**src/rtl/noc_out_port_arbiter.sv**
```systemverilog
// Output-port switch allocator for the 5-port wormhole router: round-robin
// arbitration with a wormhole lock until the tail flit transfers.
// Optional watchdog (forced release of a stalled lock) enabled by defining NOC_ARB_WATCHDOG_EN.
module noc_out_port_arbiter #(
  parameter int TIMEOUT = 64
) (
  input  logic       clk,
  input  logic       rst,
  input  logic [4:0] req,
  input  logic [4:0] req_tail,
  input  logic       out_ready,
  output logic [4:0] grant,
  output logic [4:0] pop,
  output logic       fire,
  output logic       busy,
  output logic       timeout_err
);

  // Handshake: a flit moves on a cycle where the locked input requests
  // (req[g]) and downstream is ready (out_ready); pop strobes that input.
  typedef enum logic {IDLE = 1'b0, LOCKED = 1'b1} state_t;

  state_t     state;
  logic [2:0] ptr;
  logic [2:0] g_idx;
  logic [2:0] win_idx;
  logic       win_found;
  logic [3:0] cand;
  logic [2:0] next_ptr;

  assign fire     = |(grant & req) & out_ready;
  assign pop      = grant & {5{fire}};
  assign next_ptr = (g_idx == 3'd4) ? 3'd0 : g_idx + 3'd1;

  // First requester in the order ptr, ptr+1, ... wrapping mod 5.
  always_comb begin
    win_found = 1'b0;
    win_idx   = ptr;
    cand      = 4'd0;
    for (int k = 0; k < 5; k++) begin
      cand = {1'b0, ptr} + 4'(k);
      if (cand >= 4'd5) cand = cand - 4'd5;
      if (!win_found && req[cand[2:0]]) begin
        win_found = 1'b1;
        win_idx   = cand[2:0];
      end
    end
  end

`ifdef NOC_ARB_WATCHDOG_EN
  localparam int CW = $clog2(TIMEOUT + 1);
  logic [CW-1:0] wd_cnt;
`endif

  always_ff @(posedge clk or posedge rst) begin
    if (rst) begin
      state <= IDLE;
      grant <= 5'b00000;
      busy  <= 1'b0;
      ptr   <= 3'd4;
      g_idx <= 3'd0;
`ifdef NOC_ARB_WATCHDOG_EN
      wd_cnt      <= '0;
      timeout_err <= 1'b0;
`endif
    end else begin
`ifdef NOC_ARB_WATCHDOG_EN
      timeout_err <= 1'b0;
`endif
      case (state)
        IDLE: begin
          if (win_found) begin
            state <= LOCKED;
            grant <= 5'b00001 << win_idx;
            g_idx <= win_idx;
            busy  <= 1'b1;
`ifdef NOC_ARB_WATCHDOG_EN
            wd_cnt <= '0;
`endif
          end
        end
        LOCKED: begin
          if (fire) begin
`ifdef NOC_ARB_WATCHDOG_EN
            wd_cnt <= '0;
`endif
            if (req_tail[g_idx]) begin
              state <= IDLE;
              grant <= 5'b00000;
              busy  <= 1'b0;
              ptr   <= next_ptr;
            end
          end
`ifdef NOC_ARB_WATCHDOG_EN
          // Stalled too long: drop the lock and skip the stalled input.
          else if (wd_cnt == CW'(TIMEOUT)) begin
            state       <= IDLE;
            grant       <= 5'b00000;
            busy        <= 1'b0;
            ptr         <= next_ptr;
            wd_cnt      <= '0;
            timeout_err <= 1'b1;
          end else begin
            wd_cnt <= wd_cnt + 1'b1;
          end
`endif
        end
        default: begin
          state <= IDLE;
          grant <= 5'b00000;
          busy  <= 1'b0;
        end
      endcase
    end
  end

`ifndef NOC_ARB_WATCHDOG_EN
  assign timeout_err = 1'b0;
`endif

endmodule

```
**config.mk**
```make
export PLATFORM = asap7
export DESIGN_NAME = noc_out_port_arbiter
export DESIGN_NICKNAME = d
export VERILOG_FILES = /design/src/rtl/noc_out_port_arbiter.sv
export SDC_FILE = /design/constraint.sdc
export NUM_CORES = 1
export LEC_CHECK = 0
export BUFFER_PORTS_ARGS = -buffer_cell BUFx2_ASAP7_75t_R
export CAP_MARGIN = 15
export CORE_MARGIN = 1
export CORE_UTILIZATION = 51
export CORNER = TC
export CTS_BUF_LIST = BUFx8_ASAP7_75t_R
export CTS_CLUSTER_DIAMETER = 15
export DETAILED_ROUTE_END_ITERATION = 6
export GPL_ROUTABILITY_DRIVEN = 0
export GPL_TIMING_DRIVEN = 0
export PLACE_DENSITY = 0.72
export SLEW_MARGIN = 20
export SYNTH_ARGS = -nofsm -noshare
export SYNTH_HDL_FRONTEND = slang
export SYNTH_SLANG_ARGS = --single-unit
```
**constraint.sdc**
```tcl
# times in ps, capacitances in fF
create_clock -name clk -period 550 [get_ports clk]
set_input_delay 55 -clock clk [delete_from_list [all_inputs] [get_ports clk]]
set_output_delay 55 -clock clk [all_outputs]
set_load 10 [all_outputs]
```
==> flow_summary.json, run 1 <==
{
  "cts-root-buf": "BUFx8",
  "maxCapViolCount": 0,
  "cts_buffers": 3,
  "crit_top_cell": "AO32x1",
  "dp.cells": 273,
  "min_period_ps": 408,
  "worst_setup_path_start_kind": "flip-flop",
  "drive_above_1_share": 0.419,
  "htreeDepth": 1,
  "crit_fanout": 10,
  "grt_setup_unrepaired": "false",
  "yosys_warnings": 1,
  "cts_tree": "done",
  "fin_util": 0.625,
  "dp_hpwl_um": 399,
  "ir_drop_uv": 2600,
  "rows": 24,
  "fmax_ghz": 2.45,
  "worstMarginPinSlew_ps": 111,
  "maxSlewViolCount": 0,
  "grt_pass1_wl_um": 827,
  "nNetsFinal": 243,
  "wl_per_cell_um": 1.79,
  "drt_iter0_markers": 49,
  "finalCritPeriodShare": 0.742,
  "slowest_stage": "DFFASRHQNx1",
  "track_usage": 0.0838,
  "area_growth_pct": 18.7,
  "cts.sinks": 13,
  "critPathMaxStageDelay_ps": 64,
  "fin_ws_ps": 142,
  "die_w_um": 8.61,
  "diodes": 0,
  "synth_area_per_cell_um2": 0.117,
  "yosysSeqAreaShare": 0.221,
  "first_pass_iters": 4,
  "start_util": 0.527,
  "grt_pass1_vias": 1822,
  "ys.flop_type": "DFFASRHQNx1",
  "multiInputGateArea_um2": 15.1,
  "crit_arrival_ps": 433,
  "grt_max_degree": 14,
  "p_leak_nw": 19.9,
  "relSlewSlack": 0.653,
  "grt_overflow": 0,
  "cts_resized": 0,
  "synth-async-reset-ratio": 1.00,
  "finalSetupTns_ps": 0,
  "hold_class": "in2async",
  "finClkSkew_ps": 1.72,
  "insertion_delay_ps": 43,
  "filler_cell_count": 244,
  "cts.path.max_buffers": 2,
  "netlist_instances": 190,
  "die_h_um": 8.61,
  "vias": 1924,
  "port_buffers": 23,
  "drtAntennaViolNets": 0,
  "finalHoldViolations": 0,
  "worstSetupEndpointType": "flip-flop",
  "required_ps": 575,
  "via_per_inst": 6.95,
  "crit_chain": "BUFx6f, BUFx2, AO32x1, OR4x1, OAI22x1, AND5x2, OA21x2, AO21x2, AND2x2, AO32x1",
  "critPathKind": "reg2reg",
  "postCtsSetupRepairBufs": 0,
  "power_density_nw_per_um2": 15800,
  "finalSetupViolations": 0,
  "die_area_um2": 74.1,
  "netlist_area_um2": 22.3,
  "status": "finished clean",
  "cts_hold_buffers": 0,
  "stdcell_count": 277,
  "ioPinCount": 26,
  "synth_cell_types": 37,
  "route.detailed.drc": 0,
  "core_area_um2": 42.3,
  "wl_um": 496,
  "regArea_um2": 4.93,
  "clk_pin_slew_ps": 12,
  "synth_seq_cells": 13,
  "dp_slack_ps": 143
}
[per-layer routing]
layer	wire length (µm)	GRT usage	vias to the layer above
M1	-	-	747
M2	188	0.196	1037
M3	245	0.171	122
M4	45	0.0154	18
M5	17	0.0207	0
M6	0	0	0
M7	0	0	-
[registers in the layout, indices dropped and copies added, names as in the netlist]
signal	cells
state	1
ptr	3
g_idx	3
grant	5
busy	1
[where the power goes]
group          switching, mW  internal [mW]
combinational          0.188          0.149
sequential           0.00649         0.0446
clock                0.00949         0.0188
[cells by family after synthesis]
| family | share of synthesized area |
|---|---|
| AO/OA/AOI/OAI | 0.382 |
| AND/OR/NAND/NOR | 0.260 |
| buffers and inverters | 0.0981 |
| flip-flops | 0.221 |
| XOR/XNOR | 0.0288 |
| other | 0.00392 |
| adder cells (fa/ha/maj) | 0.00589 |
[critical path: cells and delay by family (launching register included)]
kind | cells | cell delay (ps)
flops | 1 | 64
buf+inv | 2 | 64
simple gates | 3 | 123
compound gates | 5 | 136
[metrics by stage]
stage          instance area (µm²)  hold slack [ps]  total power [mW]
2_1_floorplan                 22.8             61.2             0.348
3_3_place_gp                  25.9             73.0             0.384
3_5_place_dp                  25.9             73.5             0.387
4_1_cts                       26.5             37.0             0.416
5_1_grt                       26.5             39.2             0.431
6_report                      26.5             36.8             0.417
[cells in the final DEF (no fill, tap or decap), types with 7 or more instances in the layout]
master | synthesis | routed
BUFx2 | 9 | 32
AO21x1 | 18 | 18
INVx1 | 16 | 17
OA21x2 | 17 | 17
AND2x2 | 13 | 13
DFFASRHQNx1 | 13 | 13
TIEHIx1 | 1 | 13
AND3x1 | 12 | 12
NAND2x1 | 11 | 11
NOR2x1 | 8 | 8
OAI21x1 | 8 | 8
AO32x1 | 7 | 7
OR3x1 | 7 | 7
OA211x2 | 7 | 7
[layout make-up]
class                           instances  share of cell area
Multi-Input combinational cell        142               0.570
Sequential cell                        13               0.186
Timing Repair Buffer                   23              0.0634
Tap cell                               48              0.0529
Buffer                                 14              0.0479
Inverter                               19              0.0347
Tie cell                               14              0.0231
Clock buffer                            3              0.0198
Clock inverter                          1             0.00165
[synth_stat cells (3+ instances only)]
cell type	number	area, µm²
AO21x1	18	1.57
OA21x2	17	1.74
INVx1	16	0.700
AND2x2	13	1.14
DFFASRHQNx1	13	4.93
AND3x1	12	1.05
NAND2x1	11	0.962
BUFx2	9	0.656
NOR2x1	8	0.700
OAI21x1	8	0.933
AO32x1	7	0.816
OA211x2	7	0.816
OR3x1	7	0.612
OAI22x1	4	0.583
OR2x2	4	0.350
AND4x1	3	0.306
AO221x1	3	0.437
BUFx6f	3	0.437
[worst paths after layout]
| kind | from | to | slack (ps) | depth (start not counted) |
|---|---|---|---|---|
| setup / recovery | ptr[2] | grant[0] | 142 | 10 |
| hold / removal | rst | grant[4] | 37 | 2 |
| setup reg to reg | ptr[2] | grant[0] | 142 | 10 |
| hold reg to reg | busy | busy | 73 | 2 |
| max in group asynchronous | rst | ptr[2] | 460 | 2 |
| min in group clk | out_ready | state | 70 | 5 |
Note: power is estimated with default switching activity, not from simulation.
==> inputs of run 2 (changes only) <==
Settings changed: ABC_AREA from default to 1, PLACE_DENSITY 0.72 to 0.71.
Clock period 550 ps to 380 ps, I/O delays scaled along.
==> run 2 against run 1 <==
Net effect: the run now ends with setup timing unresolved; largest power group is now clock; routed wire length is 29% higher; largest cell class unchanged; power is 77% lower; worst setup slack worse by 170 ps; synthesized cell count is 32% higher; highest routed layer unchanged; global-route usage is 0.32 points higher.
==> flow_summary.json, run 2 <==
{
  "vias": 2445,
  "ioPinCount": 26,
  "yosys_warnings": 1,
  "first_pass_iters": 2,
  "synth_area_per_cell_um2": 0.112,
  "port_buffers": 22,
  "maxCapViolCount": 0,
  "die_w_um": 9.40,
  "rows": 27,
  "insertion_delay_ps": 43,
  "finalCritPeriodShare": 1.08,
  "grt_pass1_vias": 2196,
  "stdcell_count": 390,
  "grt_setup_unrepaired": "true",
  "hold_class": "in2async",
  "grt_pass1_wl_um": 988,
  "p_leak_nw": 39.5,
  "area_growth_pct": 35.4,
  "status": "complete, but fails checks",
  "switchingPower_uw": 30.3,
  "dr_wl_m4_um": 57,
  "synth_seq_cells": 13,
  "drtAntennaViolNets": 0,
  "die_area_um2": 88.3,
  "ys.flop_type": "DFFASRHQNx1",
  "fmax_ghz": 2.45,
  "via_per_inst": 6.27,
  "crit_fanout": 8,
  "netlist_area_um2": 27.9,
  "drive_above_1_share": 0.399,
  "intPower_uw": 63.6,
  "dr_wl_m3_um": 336,
  "power_frac_comb": 0.279,
  "fin_util": 0.705,
  "yosys-top-cells-count": "40 x NAND2x1, 33 x INVx1, 29 x OAI21x1, 22 x AOI21x1, 22 x NOR2x1",
  "route.detailed.drc": 0,
  "cts_tree": "done",
  "required_ps": 406,
  "r2r_slack_ps": -29,
  "critPathKind": "reg2reg",
  "synth-async-reset-ratio": 1.00,
  "cts_hold_buffers": 0,
  "worstReg2RegStart": "ptr[0]",
  "wl_um": 641,
  "synth_cell_types": 33,
  "yosysMostFrequentCell": "NAND2x1",
  "worst_setup_path_start_kind": "flip-flop",
  "largest_reg_flops": 5,
  "start_util": 0.521,
  "relSlewSlack": 0.622,
  "diodes": 0,
  "drt_iter0_markers": 19,
  "reg_top3": "grant x5, g_idx x3, ptr x3",
  "regMostFlops": "grant",
  "htreeDepth": 1,
  "dp.cells": 338,
  "wl_per_cell_um": 1.64,
  "cts-root-buf": "BUFx8",
  "p_seq_frac": 0.274,
  "netlist_instances": 250,
  "cts_buffers": 3,
  "clk_pin_slew_ps": 13,
  "swShare": 0.323,
  "layout_common_cells": "43 x BUFx3, 37 x NAND2x1, 30 x INVx1",
  "min_period_ps": 409,
  "worstSetupEndpointType": "flip-flop",
  "nNetsFinal": 350,
  "synth_top_cell_by_area": "DFFASRHQNx1",
  "maxSlewViolCount": 0,
  "wl_m2_um": 231,
  "cts.sinks": 13,
  "violations": "setup timing",
  "synthTopCellsByArea": "DFFASRHQNx1 18%, NAND2x1 13%, OAI21x1 12%",
  "fin_ws_ps": -28.6,
  "cts.path.max_buffers": 2,
  "power_density_nw_per_um2": 2490,
  "ir_drop_uv": 1100,
  "finalSetupViolations": 9,
  "finClkSkew_ps": 1.47,
  "dp_hpwl_um": 454,
  "p_total_uw": 94.0,
  "grt_max_degree": 14,
  "core_area_um2": 53.5,
  "final_common_cell": "BUFx3",
  "worstMarginPinSlew_ps": 121,
  "r2r-end": "grant[0]",
  "power.clock.fraction": 0.447,
  "yosysSeqAreaShare": 0.177,
  "grt_overflow": 0,
  "track_usage": 0.0869,
  "die_h_um": 9.40,
  "crit_arrival_ps": 434,
  "rr_worst_depth": 14,
  "finalSetupTns_ps": -247,
  "synth_top_area_frac": 0.177,
  "finalHoldViolations": 0
}
## run 2: changes by cell type after synthesis, moves of 5 or more
cell and delta:
BUFx2 -5, NAND2x1 +29, NOR3x1 +6, OA211x2 -6, AO21x1 -7, INVx1 +17, AOI21x1 +21, NAND3x1 +9
AO32x1 -7, NOR2x1 +14, OA21x2 -14, OAI21x1 +21
## run 2: layout make-up
type                    count  area (µm²)
inverters                  39        1.92
flip-flops and latches     13        4.93
plain buffers               7       0.758
clock inverters             1      0.0437
repair buffers             69        5.98
tie cells                  14       0.612
clock buffers               3       0.525
multi-input cells         190        21.4
well taps                  54        1.57
fillers                   306        15.8
## run 2: power by group through the flow
stage / Clock (mW) / Sequential (mW) / Combinational, mW
floorplan: 0 / 0.0263 / 0.0167
global placement: 0 / 0.0263 / 0.0209
detailed placement: 0 / 0.0263 / 0.0209
CTS: 0.0425 / 0.0258 / 0.0232
global route: 0.0436 / 0.0258 / 0.0273
finish: 0.0420 / 0.0258 / 0.0262
## run 2: cell families after synthesis
family,count (synthesis),share of synthesized area
compound gates,73,0.298
flops,13,0.177
simple gates,113,0.411
buf+inv,46,0.0936
xor+xnor,3,0.0173
other cells,2,0.00314
## run 2: worst max-delay path by stage
stage          slack (ps)        to  cells after the start    from
4_1_cts               -26  g_idx[0]                     13  ptr[0]
6_report              -29  grant[0]                     14  ptr[0]
3_3_place_gp          -71  grant[3]                     14  ptr[0]
3_5_place_dp          -71  grant[3]                     14  ptr[0]
2_1_floorplan         -42  grant[1]                     14  ptr[0]
5_1_grt               -40  grant[1]                     14  ptr[0]
## run 2: through the flow
step	hold WS [ps]	area, µm²	setup slack (ps)
2_1_floorplan	44.2	28.4	-41.9
3_3_place_gp	67.4	31.6	-70.6
3_5_place_dp	69.1	31.6	-71.4
4_1_cts	21.5	35.9	-26.4
5_1_grt	23.1	37.8	-40.2
6_report	21.4	37.8	-28.6
## run 2: routing by layer
metal / vias up / share of wire / GRT usage
M3: 156 / 0.52 / 0.185
M5: 0 / 0.023 / 0.0175
M1: 967 / - / -
M4: 19 / 0.089 / 0.0228
M2: 1303 / 0.36 / 0.192
M7: - / 0 / 0
M6: 0 / 0 / 0
## run 2: what timing repair did
item | in CTS | in global routing
gates resized for setup | 16 | 10
cloned | 1 | 0
pin swaps | 22 | 28
endpoints found under the setup margin | 9 | 9
setup buffers | 33 | 14
hold endpoints to repair | 0 | 0
## run 2: worst max-delay path, stage by stage (launching register included)
cell and delay, ps:
DFFASRHQNx1 65, BUFx12 34, XOR2x2 51, BUFx6f 25, AOI21x1 11, OAI21x1 17, NAND3x1 16, AOI21x1 30
NAND2x2 19, OR3x2 43, NAND2x2 19, NAND2x2 18, INVx4 18, NAND2x1 13, OAI21x1 9
==> inputs of run 3 (changes only) <==
Settings changed: CELL_PAD_IN_SITES_DETAIL_PLACEMENT from default to 0, CELL_PAD_IN_SITES_GLOBAL_PLACEMENT from default to 1, CORE_UTILIZATION 51 to 47, CTS_CLUSTER_DIAMETER 15 to 10, PLACE_DENSITY 0.71 to 0.82.
==> run 3 against run 2 <==
Net effect: the flow still finishes with violations (setup timing); clock power hardly changed; utilization is 9.1 points lower; critical path depth unchanged.
==> flow_summary.json, run 3 (same netlist as run 2, synthesis figures left out) <==
{
  "p_leak_nw": 35.7,
  "cts_hold_buffers": 0,
  "grt_pass1_wl_um": 984,
  "drt_iter0_markers": 35,
  "track_usage": 0.0798,
  "insertion_delay_ps": 43,
  "wl_um": 600,
  "first_pass_iters": 2,
  "critPathKind": "reg2reg",
  "via_per_inst": 6.06,
  "drive_above_1_share": 0.328,
  "crit_fanout": 10,
  "nNetsFinal": 331,
  "largest_reg_flops": 5,
  "grt_overflow": 0,
  "filler_cell_count": 369,
  "violations": "setup timing",
  "finalSetupViolations": 9,
  "fmax_ghz": 2.46,
  "r2r_slack_ps": -27,
  "rows": 28,
  "hold_class": "in2async",
  "die_h_um": 9.70,
  "power_density_nw_per_um2": 2580,
  "status": "complete, but fails checks",
  "cts.path.max_buffers": 2,
  "finalCritPeriodShare": 1.07,
  "maxCapViolCount": 0,
  "worstSetupEndpointType": "flip-flop",
  "fin_ws_ps": -27.1,
  "rr_worst_depth": 14,
  "area_growth_pct": 27.6,
  "finalHoldViolations": 0,
  "maxSlewViolCount": 0,
  "grt_setup_unrepaired": "true",
  "drtAntennaViolNets": 0,
  "reg_top3": "grant x5, g_idx x3, ptr x3",
  "finClkSkew_ps": 1.46,
  "die_area_um2": 94.1,
  "vias": 2262,
  "r2r-end": "grant[3]",
  "dp_hpwl_um": 462,
  "p_total_uw": 91.7,
  "cts_buffers": 3,
  "final_common_cell": "NAND2x1",
  "start_util": 0.481,
  "layout_common_cells": "40 x NAND2x1, 32 x INVx1, 29 x OAI21x1",
  "relSlewSlack": 0.633,
  "cts-root-buf": "BUFx8",
  "cts_tree": "done",
  "core_area_um2": 58.0,
  "cts.sinks": 13,
  "die_w_um": 9.70,
  "grt_pass1_vias": 2145,
  "wl_per_cell_um": 1.61,
  "clk_pin_slew_ps": 12,
  "min_period_ps": 407,
  "port_buffers": 22,
  "worst_setup_path_start_kind": "flip-flop",
  "grt_max_degree": 14,
  "dp_slack_ps": -70.9,
  "ioPinCount": 26,
  "worstReg2RegStart": "ptr[0]",
  "crit_arrival_ps": 433,
  "diodes": 0,
  "regMostFlops": "grant",
  "required_ps": 405,
  "route.detailed.drc": 0,
  "htreeDepth": 1,
  "ir_drop_uv": 1710,
  "worstMarginPinSlew_ps": 117
}
==> run 3: cell types whose count changed in the layout (fill, tap and decap cells not counted), moves of 2 or more <==
| cell | before | now |
|---|---|---|
| BUFx3 | 43 | 23 |
| NOR2x1 | 16 | 20 |
| NOR2x2 | 7 | 3 |
| NAND2x1 | 37 | 40 |
| NAND2x2 | 9 | 6 |
| INVx1 | 30 | 32 |
| INVx2 | 6 | 4 |
==> run 3: final cells by class <==
cell class | count | area, µm² | area share
inverter | 39 | 1.88 | 0.0528
clock inverter | 1 | 0.0583 | 0.00164
timing repair buffer | 50 | 4.34 | 0.122
tap | 56 | 1.63 | 0.0459
buffer | 7 | 0.787 | 0.0221
sequential | 13 | 4.93 | 0.138
multi-input combinational | 190 | 20.8 | 0.585
clock buffer | 3 | 0.525 | 0.0147
tie | 14 | 0.612 | 0.0172
==> run 3: repair_timing <==
item,CTS,global route
hold endpoints to repair,0,0
resized for setup,10,2
pin swaps,13,2
setup buffers,27,1
cloned,1,0
endpoints found under the setup margin,9,9
==> run 3: worst max-delay path by stage <==
stage                start        to  slack (ps)  depth (start not counted)
finish              ptr[0]  grant[3]         -27                         14
global route        ptr[0]  grant[1]         -42                         13
CTS                 ptr[0]  grant[3]         -25                         14
detailed placement  ptr[0]  grant[1]         -71                         14
global placement    ptr[0]  grant[1]         -70                         14
floorplan           ptr[0]  grant[1]         -42                         14
==> run 3: worst max-delay path, stage by stage, from the launching register on <==
cell and delay, ps:
DFFASRHQNx1 63, BUFx12 33, XNOR2x2 50, NAND2x1 18, NAND2x1 12, NAND2x1 16
AOI21x1 19, AOI21x1 29, BUFx3 26, NAND3x1 17, NAND2x1 22, NOR2x1 15
OAI21x1 28, NAND3x1 21, OAI21x1 15
==> run 3: stage by stage <==
| step | TNS (ps) | cells | utilization | hold slack (ps) | area [µm²] |
|---|---|---|---|---|---|
| 5_1_grt | -332 | 373 | 0.614 | 23.7 | 35.6 |
| 3_3_place_gp | -551 | 340 | 0.546 | 67.6 | 31.7 |
| 6_report | -211 | 373 | 0.614 | 21.0 | 35.6 |
| 2_1_floorplan | -301 | 262 | - | 44.2 | 28.4 |
| 4_1_cts | -189 | 372 | 0.612 | 21.4 | 35.5 |
| 3_5_place_dp | -563 | 340 | 0.546 | 68.3 | 31.7 |
==> run 3: report_power, final <==
group          internal, mW  switching [mW]  leakage, nW
Clock                0.0274          0.0147        0.767
Combinational       0.00891          0.0148         32.8
Sequential           0.0258               0         2.09
==> run 3: layer usage <==
metal / vias up / wire length (µm) / global-route usage
M3: 102 / 304 / 0.165
M4: 18 / 38 / 0.0152
M2: 1213 / 240 / 0.186
M1: 929 / - / -
M5: 0 / 16 / 0.0167
M7: - / 0 / 0
M6: 0 / 0 / 0
